[config.mk]
export PLATFORM = asap7
export DESIGN_NAME = pipeline_fetch_flat
export DESIGN_NICKNAME = d
export VERILOG_FILES = /design/src/rtl/pipeline_fetch_if.sv /design/src/rtl/pipeline_fetch.sv /design/src/flat_wrapper.sv
export SDC_FILE = /design/constraint.sdc
export NUM_CORES = 1
export LEC_CHECK = 0
export BUFFER_PORTS_ARGS = -buffer_cell BUFx2_ASAP7_75t_R
export CAP_MARGIN = 40
export CORE_MARGIN = 1.2
export CORE_UTILIZATION = 52
export CORNER = WC
export DETAILED_ROUTE_END_ITERATION = 10
export HOLD_SLACK_MARGIN = 15.0
export PLACE_DENSITY = 0.79
export REMOVE_ABC_BUFFERS = 1
export SLEW_MARGIN = 20
export SYNTH_ARGS = -nofsm -noshare
export SYNTH_HDL_FRONTEND = slang
export SYNTH_SLANG_ARGS = --single-unit
[constraint.sdc]
# times in ps, capacitances in fF
create_clock -name clk_i -period 470 [get_ports clk_i]
set_input_delay 94 -clock clk_i [delete_from_list [all_inputs] [get_ports clk_i]]
set_output_delay 94 -clock clk_i [all_outputs]
set_load 1 [all_outputs]
[src/rtl/pipeline_fetch_if.sv]
// Instruction-memory fetch bus: req/ready request phase, rvalid/rdata response phase.
// master = fetch stage, slave = instruction memory.
interface pipeline_fetch_if;
  logic        imem_req_o;
  logic [31:0] imem_addr_o;
  logic        imem_ready_i;
  logic        imem_rvalid_i;
  logic [31:0] imem_rdata_i;

  modport master (
    output imem_req_o,
    output imem_addr_o,
    input  imem_ready_i,
    input  imem_rvalid_i,
    input  imem_rdata_i
  );

  modport slave (
    input  imem_req_o,
    input  imem_addr_o,
    output imem_ready_i,
    output imem_rvalid_i,
    output imem_rdata_i
  );
endinterface

[src/rtl/pipeline_fetch.sv]
// IF stage: owns the fetch PC, issues one outstanding instruction-memory request at a time,
// presents {pc, pc+4, instruction, valid} to IF/ID and absorbs a response arriving under a
// decode stall in a one-entry skid register. Execute-stage redirects flush held/in-flight fetches.
// Optional feature macro: FETCH_MISALIGN_CHECK_EN (flags redirects to non-word-aligned targets
// on misalign_o); when undefined misalign_o is tied low and no extra state exists.
module pipeline_fetch #(
  parameter logic [31:0] RESET_PC  = 32'h0000_0000,
  parameter logic [31:0] NOP_INSTR = 32'h0000_0013
) (
  input  logic             clk_i,
  input  logic             reset_i,
  input  logic             pc_select_i,
  input  logic [31:0]      pc_new_i,
  input  logic             stall_i,
  pipeline_fetch_if.master imem,
  output logic [31:0]      pc_o,
  output logic [31:0]      pcsrc_o,
  output logic [31:0]      instruction_o,
  output logic             valid_o,
  output logic             misalign_o
);

  localparam int unsigned XLEN = 32;

  typedef enum logic [1:0] {
    S_REQ  = 2'd0,
    S_WAIT = 2'd1,
    S_HOLD = 2'd2
  } state_t;

  state_t          state_q, state_d;
  logic [XLEN-1:0] fetch_pc_q, fetch_pc_d;
  logic            kill_q, kill_d;
  logic [XLEN-1:0] skid_pc_q, skid_pc_d;
  logic [XLEN-1:0] skid_instr_q, skid_instr_d;
  logic [XLEN-1:0] pc_q, pc_d;
  logic [XLEN-1:0] pcsrc_q, pcsrc_d;
  logic [XLEN-1:0] instr_q, instr_d;
  logic            valid_q, valid_d;

  logic            accept_c;
  logic            hold_ifid_c;
  logic [XLEN-1:0] fetch_pc_inc_c;
  logic [XLEN-1:0] skid_pc_inc_c;
  logic [XLEN-1:0] target_c;

`ifdef FETCH_MISALIGN_CHECK_EN
  logic mis_q, mis_d;
  logic mis_pend_q, mis_pend_d;
  logic skid_mis_q, skid_mis_d;
`endif

  // Next-state, fetch PC, skid and IF/ID update; redirect overrides everything but reset.
  always_comb begin
    state_d      = state_q;
    fetch_pc_d   = fetch_pc_q;
    kill_d       = kill_q;
    skid_pc_d    = skid_pc_q;
    skid_instr_d = skid_instr_q;
    pc_d         = pc_q;
    pcsrc_d      = pcsrc_q;
    instr_d      = instr_q;
    valid_d      = valid_q;
`ifdef FETCH_MISALIGN_CHECK_EN
    mis_d        = mis_q;
    mis_pend_d   = mis_pend_q;
    skid_mis_d   = skid_mis_q;
`endif

    accept_c       = (state_q == S_REQ) && imem.imem_ready_i;
    hold_ifid_c    = valid_q && stall_i;
    fetch_pc_inc_c = fetch_pc_q + XLEN'(4);
    skid_pc_inc_c  = skid_pc_q + XLEN'(4);
    target_c       = pc_new_i & ~XLEN'(3);

    // IF/ID drains to a bubble unless decode is holding a valid entry.
    if (!hold_ifid_c) begin
      valid_d = 1'b0;
      instr_d = NOP_INSTR;
    end

    case (state_q)
      S_REQ: begin
        if (accept_c) state_d = S_WAIT;
      end
      S_WAIT: begin
        if (imem.imem_rvalid_i) begin
          if (kill_q) begin
            kill_d  = 1'b0;
            state_d = S_REQ;
          end else if (!hold_ifid_c) begin
            pc_d       = fetch_pc_q;
            pcsrc_d    = fetch_pc_inc_c;
            instr_d    = imem.imem_rdata_i;
            valid_d    = 1'b1;
            fetch_pc_d = fetch_pc_inc_c;
            state_d    = S_REQ;
`ifdef FETCH_MISALIGN_CHECK_EN
            mis_d      = mis_pend_q;
            mis_pend_d = 1'b0;
            if (mis_pend_q) instr_d = NOP_INSTR;
`endif
          end else begin
            skid_pc_d    = fetch_pc_q;
            skid_instr_d = imem.imem_rdata_i;
            fetch_pc_d   = fetch_pc_inc_c;
            state_d      = S_HOLD;
`ifdef FETCH_MISALIGN_CHECK_EN
            skid_mis_d   = mis_pend_q;
            mis_pend_d   = 1'b0;
`endif
          end
        end
      end
      S_HOLD: begin
        if (!stall_i) begin
          pc_d    = skid_pc_q;
          pcsrc_d = skid_pc_inc_c;
          instr_d = skid_instr_q;
          valid_d = 1'b1;
          state_d = S_REQ;
`ifdef FETCH_MISALIGN_CHECK_EN
          mis_d   = skid_mis_q;
          if (skid_mis_q) instr_d = NOP_INSTR;
`endif
        end
      end
      default: state_d = S_REQ;
    endcase

    // Redirect: retarget, flush IF/ID and skid; an already accepted request is killed.
    if (pc_select_i) begin
      fetch_pc_d = target_c;
      pc_d       = pc_q;
      pcsrc_d    = pcsrc_q;
      valid_d    = 1'b0;
      instr_d    = NOP_INSTR;
      case (state_q)
        S_REQ: begin
          state_d = accept_c ? S_WAIT : S_REQ;
          kill_d  = accept_c;
        end
        S_WAIT: begin
          state_d = imem.imem_rvalid_i ? S_REQ : S_WAIT;
          kill_d  = !imem.imem_rvalid_i;
        end
        default: begin
          state_d = S_REQ;
          kill_d  = 1'b0;
        end
      endcase
`ifdef FETCH_MISALIGN_CHECK_EN
      mis_d      = |pc_new_i[1:0];
      mis_pend_d = |pc_new_i[1:0];
      skid_mis_d = 1'b0;
`endif
    end
  end

  // State, fetch PC, skid and IF/ID registers with synchronous active-low reset.
  always_ff @(posedge clk_i) begin
    if (!reset_i) begin
      state_q      <= S_REQ;
      fetch_pc_q   <= RESET_PC;
      kill_q       <= 1'b0;
      skid_pc_q    <= '0;
      skid_instr_q <= NOP_INSTR;
      pc_q         <= RESET_PC;
      pcsrc_q      <= RESET_PC + XLEN'(4);
      instr_q      <= NOP_INSTR;
      valid_q      <= 1'b0;
    end else begin
      state_q      <= state_d;
      fetch_pc_q   <= fetch_pc_d;
      kill_q       <= kill_d;
      skid_pc_q    <= skid_pc_d;
      skid_instr_q <= skid_instr_d;
      pc_q         <= pc_d;
      pcsrc_q      <= pcsrc_d;
      instr_q      <= instr_d;
      valid_q      <= valid_d;
    end
  end

`ifdef FETCH_MISALIGN_CHECK_EN
  // Misalignment flag, its pending marker for the next load, and the skid copy.
  always_ff @(posedge clk_i) begin
    if (!reset_i) begin
      mis_q      <= 1'b0;
      mis_pend_q <= 1'b0;
      skid_mis_q <= 1'b0;
    end else begin
      mis_q      <= mis_d;
      mis_pend_q <= mis_pend_d;
      skid_mis_q <= skid_mis_d;
    end
  end

  assign misalign_o = mis_q;
`else
  assign misalign_o = 1'b0;
`endif

  // Request is only asserted out of reset in the request state.
  assign imem.imem_req_o  = reset_i && (state_q == S_REQ);
  assign imem.imem_addr_o = fetch_pc_q;

  assign pc_o          = pc_q;
  assign pcsrc_o       = pcsrc_q;
  assign instruction_o = instr_q;
  assign valid_o       = valid_q;

endmodule

[src/flat_wrapper.sv]
// flat-port wrapper written by rule: the top's interface ports become plain ports
module pipeline_fetch_flat 
#(
  parameter logic [31:0] RESET_PC  = 32'h0000_0000,
  parameter logic [31:0] NOP_INSTR = 32'h0000_0013
)
  (clk_i, reset_i, pc_select_i, pc_new_i, stall_i, pc_o, pcsrc_o, instruction_o, valid_o, misalign_o, imem_imem_req_o, imem_imem_addr_o, imem_imem_ready_i, imem_imem_rvalid_i, imem_imem_rdata_i);
  pipeline_fetch_if imem_i ();
  input  logic clk_i;
  input  logic reset_i;
  input  logic pc_select_i;
  input  logic [31:0] pc_new_i;
  input  logic stall_i;
  output logic [31:0] pc_o;
  output logic [31:0] pcsrc_o;
  output logic [31:0] instruction_o;
  output logic valid_o;
  output logic misalign_o;
  output wire logic [$bits(imem_i.imem_req_o)-1:0] imem_imem_req_o;
  output wire logic [$bits(imem_i.imem_addr_o)-1:0] imem_imem_addr_o;
  input wire logic [$bits(imem_i.imem_ready_i)-1:0] imem_imem_ready_i;
  input wire logic [$bits(imem_i.imem_rvalid_i)-1:0] imem_imem_rvalid_i;
  input wire logic [$bits(imem_i.imem_rdata_i)-1:0] imem_imem_rdata_i;
  assign imem_imem_req_o = imem_i.imem_req_o;
  assign imem_imem_addr_o = imem_i.imem_addr_o;
  assign imem_i.imem_ready_i = imem_imem_ready_i;
  assign imem_i.imem_rvalid_i = imem_imem_rvalid_i;
  assign imem_i.imem_rdata_i = imem_imem_rdata_i;
  pipeline_fetch #(.RESET_PC(RESET_PC), .NOP_INSTR(NOP_INSTR)) u_core (.clk_i(clk_i), .reset_i(reset_i), .pc_select_i(pc_select_i), .pc_new_i(pc_new_i), .stall_i(stall_i), .imem(imem_i), .pc_o(pc_o), .pcsrc_o(pcsrc_o), .instruction_o(instruction_o), .valid_o(valid_o), .misalign_o(misalign_o));
endmodule
==> summary.md, run 1 <==
| Metric | Value |
|---|---|
| Crit path arrival time | 620 ps |
| Setup ws final | -34.07 ps |
| First-pass GRT wire length | 5.416 mm |
| Port Buffers | 191 |
| GPL Wtd Cong | 0.5585 |
| #FFs+latches synth | 188 |
| Slew Limit Headroom | 32.84% |
| Clock sinks | 188 |
| Dominant synthesized flop cell | DFFHQNx1 |
| Starting density of the core | 52.67% |
| Netlist cell types | 33 |
| Layout area overhead | 16.80% |
| Status | finished, violations left |
| DR pass1 iterations | 4 |
| ANT nets after route | 0 |
| Pwr dens | 4907 mW/mm^2 |
| Die Wd | 19.30 um |
| Post-Syn Area | 148.5 sq um |
| Fin Setup TNS | -462.2 ps |
| Leak | 2.342 uW |
| Hpwl dp | 2.514 mm |
| Crit-path cells | OR5x1 -> OR4x1 -> BUFx3 -> OR4x1 -> XNOR2x1 -> AO21x1 -> OA211x2 |
| Clk slew on worst S/H paths | 28 ps |
| Max Cap Viol | 0 |
| Synth area leaders | DFFHQNx1 (37%), OA211x2 (10%), BUFx2 (9.0%) |
| Synth warn | 1 |
| Tcrit/Tclk final | 107.2% |
| Io pins | 201 |
| Power Total | 851.4 uW |
| Routed WL | 3.563 mm |
| Vias/cell | 7.519 |
| FMAX | 1984 MHz |
| CORE AREA | 282.0 sq um |
| Clock Path Buffers | 2 |
| Final Net Count | 1472 |
| Clock latency on the worst-skew pair | 127 ps |
| Die ar. | 372.5 sq um |
| Min Tclk post-route | 504.1 ps |
| Post-Synthesis Cells | 1205 |
| Worst slew pin tran | 214.9 ps |
| Hold slack | 20.52 ps |
| Cell Count Post-Placement | 1454 |
| Post-synthesis sequential area ratio | 36.91% |
| Cell Area, Placed | 162.0 sq um |
| Crit start category | flop |
| Root Driver | BUFx4 |
| Final setup viols | 28 |
| Die Ht | 19.30 um |
| Largest stage delay, worst path | 99 ps |
| VDD IR max | 2009 uV |
| Syn_area_per_cell | 0.1233 sq um |
| Worst Skew | 8.863 ps |
| DR vias | 11570 |
| Buf+Inv Stages, Crit Path | 1 |
| Reg area | 54.84 sq um |
| Worst hold-check path type | in2reg |
| Multi-input logic area | 72.29 sq um |
| # rows | 62 |
| CP Class | reg2reg |
| Crit. End Element | flop |
| Most frequent cell after synthesis | DFFHQNx1 |
| Max Transition Viols Final | 0 |
| Post-synth top area cell | DFFHQNx1 |
| Failing checks | setup timing |
| Critical path data required time | 586 ps |
| Initial DRC count | 297 |
| Largest delay contributor family on the critical path | simple AND/OR/NAND/NOR gates |
| Unrepaired setup endpoints after global routing | true |
| Routed WL per cell | 2.315 um |
| Post-synth top cells | DFFHQNx1 (188), BUFx2 (183), INVx1 (163) |
| Yosys top cell area share | 36.91% |
| Remaining Overflow, GRT | 0 |
| Htree depth | 4 |
| Largest net degree at the start of global routing | 40 |
| Non-Filler Instances | 1539 |
| Layout cell share with drive strength beyond 1 | 47.77% |
| TritonCTS clock tree | done |
| Clock buffer count from CTS | 17 |
| Post-synthesis async set-or-reset flop share | 0% |
| Drt drc | 0 |
| Slowest CP cell | OR5x1 |
| Vias in the first global route | 10500 |
| Total GRT Usage | 11.38% |
| CP most frequent cell | OR4x1 |
| Fillers | 1419 |
| Ant diodes | 0 |
| Final Hold Fails | 0 |
| Critical path peak fanout | 6 |
| Design Area, Final | 173.5 sq um |
## tightest hold or removal path, stage by stage
cell,delay (ps)
BUFx2,24
NAND2x1,13
OA21x2,26
NOR2x1,12
## worst paths after layout
path,from,end,slack (ps),depth (start not counted)
worst max register to register,u_core.imem.imem_addr_o[2],u_core.imem.imem_addr_o[25],-34,7
worst min register to register,u_core.pc_o[7],u_core.pc_o[7],85,1
worst min-delay path,pc_new_i[8],u_core.imem.imem_addr_o[8],21,4
worst max-delay path,u_core.imem.imem_addr_o[2],u_core.imem.imem_addr_o[25],-34,7
## layout make-up
type,count,area share (%)
clock buffers,21,2.765
multi-input cells,660,41.66
repair buffers,365,16.03
clock inverters,11,1.538
well taps,124,2.084
inverters,163,4.134
flip-flops and latches,188,31.61
tie cells,7,0.1765
## through the flow
| step | worst slack, ps | utilization (%) |
|---|---|---|
| finish | -34.07 | 61.52 |
| floorplan | -464.2 | - |
| CTS | -34.18 | 60.88 |
| global placement | -22.55 | 57.45 |
| global route | -42.27 | 61.52 |
| detailed placement | -30.06 | 57.45 |
## cells in the final DEF, fill, tap and decap left out, types with 3 or more instances in the layout
| cell | count |
|---|---|
| OR5x1 | 7 |
| DFFHQNx1 | 187 |
| OA222x2 | 32 |
| XNOR2x1 | 3 |
| NOR2x1 | 40 |
| AND2x2 | 22 |
| OR2x2 | 22 |
| OAI21x1 | 18 |
| BUFx3 | 11 |
| INVx3 | 3 |
| AO221x1 | 7 |
| BUFx24 | 3 |
| OA21x2 | 40 |
| BUFx6f | 11 |
| AOI21x1 | 4 |
| AO21x1 | 70 |
| AOI211x1 | 32 |
| XOR2x2 | 8 |
| INVx1 | 161 |
| AND3x1 | 27 |
| XNOR2x2 | 22 |
| OR4x1 | 20 |
| OA211x2 | 127 |
| CKINVDCx5p33 | 3 |
| NAND2x1 | 92 |
| BUFx5 | 5 |
| BUFx2 | 337 |
| OR3x1 | 52 |
| AND4x1 | 6 |
| TIELOx1 | 7 |
| BUFx10 | 16 |
## layer usage
layer | track usage [%] | up-vias | wire [um]
M1 | - | 4419 | -
M5 | 2.329 | 0 | 97
M2 | 25.30 | 6191 | 1234
M6 | 0 | 0 | 0
M3 | 22.96 | 864 | 1709
M7 | 0 | - | 0
M4 | 4.907 | 98 | 521
## sequential cells by signal, summed over array words and instances, names as in the netlist
| signal | cells |
|---|---|
| u_core.pc_o | 30 |
| u_core.skid_pc_q | 30 |
| u_core.pcsrc_o | 30 |
| u_core.imem.imem_addr_o | 30 |
| u_core.state_q | 2 |
| u_core.skid_instr_q | 32 |
| u_core.valid_o | 1 |
| u_core.instruction_o | 32 |
| u_core.kill_q | 1 |
## where the power goes
part	internal (uW)	leakage, uW	switching, uW
Combinational	58.5	1.72	54.7
Clock	184	0.123	157
Sequential	388	0.494	6.87
## logic make-up (layout without fill, tap and decap cells)
logic type	after synthesis	after routing	synth area share [%]
AOI/OAI and AO/OA	334	334	27.28
xor gates and xnor gates	33	33	3.592
buffers and inverters	356	560	14.41
DFF	188	188	36.91
other	1	7	0.02945
and+or+nand+nor	293	293	17.79
## what timing repair did
action | CTS | global route
pin swaps | 12 | 12
hold endpoints to repair | 28 | 18
gates resized for setup | 1 | 6
hold buffers | 28 | 17
setup buffers | 2 | 6
setup endpoints to repair | 22 | 47
Note: power is estimated with default switching activity, not from simulation.
==> inputs of run 2 (changes only) <==
RECOVER_POWER = 100   (was unset)
TNS_END_PERCENT = 50   (was unset)
==> summary.md, run 2 (synthesis gave the netlist of run 1 again) <==
| Metric | Value |
|---|---|
| Crit. End Element | flop |
| Pwr dens | 4922 mW/mm^2 (+0.31%) |
| ANT nets after route | 0 (unchanged) |
| Tcrit/Tclk final | 107.2% (about the same) |
| DR pass1 iterations | 4 (unchanged) |
| Layout area overhead | 16.42% |
| Initial DRC count | 317 (+6.7%) |
| Hpwl dp | 2.514 mm (unchanged) |
| TritonCTS clock tree | done |
| GRT M3 Usage | 22.98% (about the same) |
| Design Area, Final | 172.9 sq um (-0.33%) |
| Die ar. | 372.5 sq um (unchanged) |
| Final Net Count | 1471 (-0.068%) |
| First-pass GRT wire length | 5.416 mm (unchanged) |
| DR vias | 11560 (-0.095%) |
| Final Hold Fails | 0 (unchanged) |
| Vias in the first global route | 10500 (-0.057%) |
| Total GRT Usage | 11.38% (unchanged) |
| Status | finished, violations left |
| Cell Area, Placed | 162.0 sq um (unchanged) |
| Crit path arrival time | 619 ps (about the same) |
| M2 usage | 25.29% (about the same) |
| Clock buffer count from CTS | 17 (unchanged) |
| M4 usage | 4.907% (unchanged) |
| Max Cap Viol | 0 (unchanged) |
| Remaining Overflow, GRT | 0 (unchanged) |
| # rows | 62 (unchanged) |
| FMAX | 1986 MHz (about the same) |
| GPL Wtd Cong | 0.5585 (unchanged) |
| Drt drc | 0 (unchanged) |
| Clk slew on worst S/H paths | 29 ps (about the same) |
| Setup ws final | -33.64 ps (+0.4240 ps) |
| Root Driver | BUFx4 |
| Critical path data required time | 586 ps (about the same) |
| Unrepaired setup endpoints after global routing | true |
| CORE AREA | 282.0 sq um (unchanged) |
| Clock latency on the worst-skew pair | 127 ps (about the same) |
| Critical path peak fanout | 6 (unchanged) |
| VDD IR max | 2006 uV (-0.13%) |
| Htree depth | 4 (unchanged) |
| Final setup viols | 55 (+96%) |
| Worst Skew | 8.930 ps (+0.06633 ps) |
| Starting density of the core | 52.67% (unchanged) |
| Largest net degree at the start of global routing | 40 (unchanged) |
| Ant diodes | 0 (unchanged) |
| Most frequent cells in the layout | BUFx2 (342), DFFHQNx1 (187), INVx1 (161) |
| Clock Path Buffers | 2 (unchanged) |
| Routed WL | 3.563 mm (unchanged) |
| Max Transition Viols Final | 0 (unchanged) |
| Reg area | 54.84 sq um (unchanged) |
| Vias/cell | 7.517 (about the same) |
| Multi-input logic area | 72.29 sq um (unchanged) |
| Slew Limit Headroom | 29.55% (-3.3 points) |
| Commonest non-fill, non-tap cell in the layout | BUFx2 |
| Worst slew pin tran | 225.4 ps (+10.50 ps) |
| Io pins | 201 (unchanged) |
| Clock sinks | 188 (unchanged) |
| Hold slack | 21.36 ps (+0.8372 ps) |
| Min Tclk post-route | 503.6 ps (-0.4240 ps) |
| Die Ht | 19.30 um (unchanged) |
| Die Wd | 19.30 um (unchanged) |
| Busiest grt layer | M2 |
| Failing checks | setup timing |
| CP Class | reg2reg |
| Fillers | 1427 (+0.56%) |
| Port Buffers | 191 (unchanged) |
| Leak | 2.321 uW (-0.90%) |
| Crit start category | flop |
| Worst hold-check path type | in2reg |
| Layout cell share with drive strength beyond 1 | 47.74% (about the same) |
| Routed WL per cell | 2.317 um (about the same) |
-- run 2: path summary, 6_finish.rpt --
kind                              start                           to  slack [ps]  depth (start not counted)
min reg2reg              u_core.pc_o[7]               u_core.pc_o[7]          85                          1
min                         pc_new_i[8]   u_core.imem.imem_addr_o[8]          21                          4
max          u_core.imem.imem_addr_o[2]  u_core.imem.imem_addr_o[25]         -34                          7
max reg2reg  u_core.imem.imem_addr_o[2]  u_core.imem.imem_addr_o[25]         -34                          7
-- run 2: where the power goes --
group | switching [uW] | internal [uW] | total, uW
Clock | 157 | 184 | 342
Sequential | 6.92 | 388 | 395
Combinational | 54.7 | 58.0 | 114
Total | 219 | 630 | 851
-- run 2: critical path: stages, from the launching register on --
cell and delay [ps]:
DFFHQNx1 83, OR5x1 98, OR4x1 77, BUFx3 42, OR4x1 68, XNOR2x1 38
AO21x1 32, OA211x2 52
-- run 2: timing repair --
item / CTS / global route
endpoints found under the hold margin: 28 / 18
pin swaps: 11 / 11
resized for setup: 1 / 6
setup endpoints to repair: 22 / 47
setup buffers: 2 / 5
hold buffers: 28 / 17
-- run 2: final cells by class --
cell class,count,share of cell area (%)
tie,7,0.1771
clock inverter,11,1.543
timing repair buffer,364,15.76
tap,124,2.091
sequential,188,31.71
multi-input combinational,660,41.80
clock buffer,21,2.774
inverter,163,4.148
-- run 2: metrics by stage --
step / total power, uW / cells / TNS [ps] / setup WS (ps) / utilization, %
2_1_floorplan: 474.0 / 1018 / -57938 / -464.2 / -
3_3_place_gp: 516.2 / 1454 / -139.8 / -22.55 / 57.45
3_5_place_dp: 517.1 / 1454 / -240.3 / -30.06 / 57.45
4_1_cts: 849.8 / 1516 / -354.2 / -34.19 / 60.88
5_1_grt: 869.0 / 1538 / -1151 / -42.27 / 61.32
6_report: 851.2 / 1538 / -666.5 / -33.64 / 61.32
-- run 2: per-layer routing --
layer / wire [um] / vias to the layer above
M5: 101 / 0
M2: 1235 / 6180
M6: 0 / 0
M3: 1712 / 865
M1: - / 4417
M7: 0 / -
M4: 515 / 99
==> inputs of run 3 (changes only) <==
CORE_MARGIN = 1   (was 1.2)
PLACE_DENSITY = unset   (was 0.79)
PLACE_DENSITY_LB_ADDON = 0.3   (was unset)
==> summary.md, run 3 (synthesis gave the netlist of run 1 again) <==
| Metric | Value |
|---|---|
| Ant diodes | 0 (unchanged) |
| Routed WL | 3.568 mm (+0.14%) |
| Clock sinks | 188 (unchanged) |
| Multi-input logic area | 72.35 sq um (about the same) |
| Clock Path Buffers | 2 (unchanged) |
| DR vias | 11700 (+1.2%) |
| Layout area overhead | 16.69% |
| Most frequent cells in the layout | BUFx2 (345), DFFHQNx1 (187), INVx1 (161) |
| Leak | 2.351 uW (+1.3%) |
| Layout cell share with drive strength beyond 1 | 48.36% (+0.62 points) |
| Clock share of power | 37.0% (-3.1 points) |
| FMAX | 1930 MHz (-2.8%) |
| Worst Skew | 9.054 ps (+0.1245 ps) |
| Setup ws final | -48.06 ps (-14.42 ps) |
| # rows | 62 (unchanged) |
| Cell Count Post-Placement | 1459 (+0.34%) |
| Remaining Overflow, GRT | 0 (unchanged) |
| Clock latency on the worst-skew pair | 128 ps (about the same) |
| Worst slew pin tran | 225.3 ps (-0.1435 ps) |
| Vias/cell | 7.534 (+0.22%) |
| Drt drc | 0 (unchanged) |
| Int Pwr | 594.4 uW (-5.7%) |
| Max Cap Viol | 0 (unchanged) |
| CP Class | reg2reg |
| Root Driver | BUFx4 |
| Reg power frac | 48.8% (+2.4 points) |
| Die Wd | 18.90 um (-2.1%) |
| Commonest non-fill, non-tap cell in the layout | BUFx2 |
| Design Area, Final | 173.3 sq um (+0.23%) |
| Htree depth | 4 (unchanged) |
| Fillers | 1473 (+3.2%) |
| Largest net degree at the start of global routing | 41 (+2.5%) |
| Status | finished, violations left |
| Tcrit/Tclk final | 110.2% (+3.1 points) |
| Initial DRC count | 313 (-1.3%) |
| Combinational Power Share | 14.2% (+0.8 points) |
| Worst hold-check path type | in2reg |
| Switching Power | 213.3 uW (-2.5%) |
| Cell Area, Placed | 162.7 sq um (+0.42%) |
| Switching share of power | 26.34% (+0.63 points) |
| HP Start | pc_new_i[8] |
| Slew Limit Headroom | 29.60% (+0.045 points) |
| Crit path arrival time | 636 ps (+17 ps) |
| GPL Wtd Cong | 0.5823 (+4.3%) |
| Power Total | 810.1 uW (-4.8%) |
| Crit start category | flop |
| Reg area | 54.84 sq um (unchanged) |
| VDD IR max | 2430 uV (+21%) |
| Min Tclk post-route | 518.1 ps (+14.42 ps) |
| Crit path from | u_core.imem.imem_addr_o[6] |
| TritonCTS clock tree | done |
| Io pins | 201 (unchanged) |
| Total GRT Usage | 11.84% (+0.46 points) |
| Die ar. | 357.2 sq um (-4.1%) |
| Hpwl dp | 2.494 mm (-0.77%) |
| Critical path peak fanout | 4 (-2) |
| Clk slew on worst S/H paths | 27 ps (-2 ps) |
| CORE AREA | 282.0 sq um (unchanged) |
| Non-Filler Instances | 1553 (+0.98%) |
| Max Transition Viols Final | 0 (unchanged) |
| Vias in the first global route | 10470 (-0.23%) |
| Starting density of the core | 52.67% (unchanged) |
| Critical path data required time | 588 ps (+2 ps) |
| DR pass1 iterations | 4 (unchanged) |
| Failing checks | setup timing |
| Pwr dens | 4674 mW/mm^2 (-5.0%) |
| Final Net Count | 1486 (+1.0%) |
| Routed WL per cell | 2.297 um (-0.83%) |
| Final Util | 61.46% (+0.14 points) |
| Clock buffer count from CTS | 17 (unchanged) |
| Worst r2r src | u_core.imem.imem_addr_o[6] |
| Crit. End Element | flop |
| ANT nets after route | 0 (unchanged) |
| Unrepaired setup endpoints after global routing | true |
| Port Buffers | 191 (unchanged) |
| Final setup viols | 32 (-42%) |
| First-pass GRT wire length | 5.427 mm (+0.20%) |
| Final Hold Fails | 0 (unchanged) |
| Die Ht | 18.90 um (-2.1%) |
| Fin Setup TNS | -693.8 ps (-27.26 ps) |
-- run 3: changes by cell type in the layout (fill, tap and decap cells not counted), sizes merged --
cell / before / now
INV: 167 / 169
BUF: 385 / 401
CKINVDC: 7 / 4
-- run 3: critical path: stages (launching register included) --
cell and delay (ps):
DFFHQNx1 84, OR5x1 95, BUFx3 40, OR3x1 65, OR5x1 86, AND2x2 38, AO221x1 44, OA211x2 54
-- run 3: cell type report --
cell class / count / share of cell area (%)
inverters: 163 / 4.139
multi-input cells: 660 / 41.74
clock buffers: 22 / 2.305
clock inverters: 10 / 1.169
flip-flops and latches: 188 / 31.64
tie cells: 7 / 0.1766
repair buffers: 379 / 16.75
well taps: 124 / 2.086
-- run 3: through the flow --
stage	setup WS, ps	hold slack [ps]
global route	-46.68	15.71
floorplan	-464.2	82.47
finish	-48.06	20.00
detailed placement	-37.09	84.84
CTS	-37.92	15.02
global placement	-30.33	85.24
-- run 3: power by group through the flow --
stage	Clock (uW)	Combinational (uW)	Sequential, uW
2_1_floorplan	0	63.0	411
3_3_place_gp	0	109	408
3_5_place_dp	0	110	408
4_1_cts	302	114	395
5_1_grt	313	121	395
6_report	300	115	395
-- run 3: final timing paths --
| path | slack, ps | cells after the start | endpoint |
|---|---|---|---|
| worst max-delay path | -48 | 7 | u_core.pcsrc_o[30] |
| worst min register to register | 85 | 1 | u_core.pc_o[7] |
| worst min-delay path | 20 | 4 | u_core.imem.imem_addr_o[8] |
| worst max register to register | -48 | 7 | u_core.pcsrc_o[30] |
-- run 3: routing by layer --
metal | vias up | GRT usage, % | routed length [um]
M7 | - | 0 | 0
M6 | 0 | 0 | 0
M5 | 2 | 2.487 | 88
M4 | 117 | 4.692 | 449
M3 | 837 | 23.75 | 1741
M2 | 6296 | 26.81 | 1289
M1 | 4448 | - | -
-- run 3: what timing repair did --
| action | in CTS | in global routing |
|---|---|---|
| hold buffers | 37 | 11 |
| setup buffers | 7 | 7 |
| gates resized for setup | 4 | 9 |
| hold endpoints to repair | 37 | 11 |
| pin swaps | 34 | 15 |
| endpoints found under the setup margin | 22 | 38 |
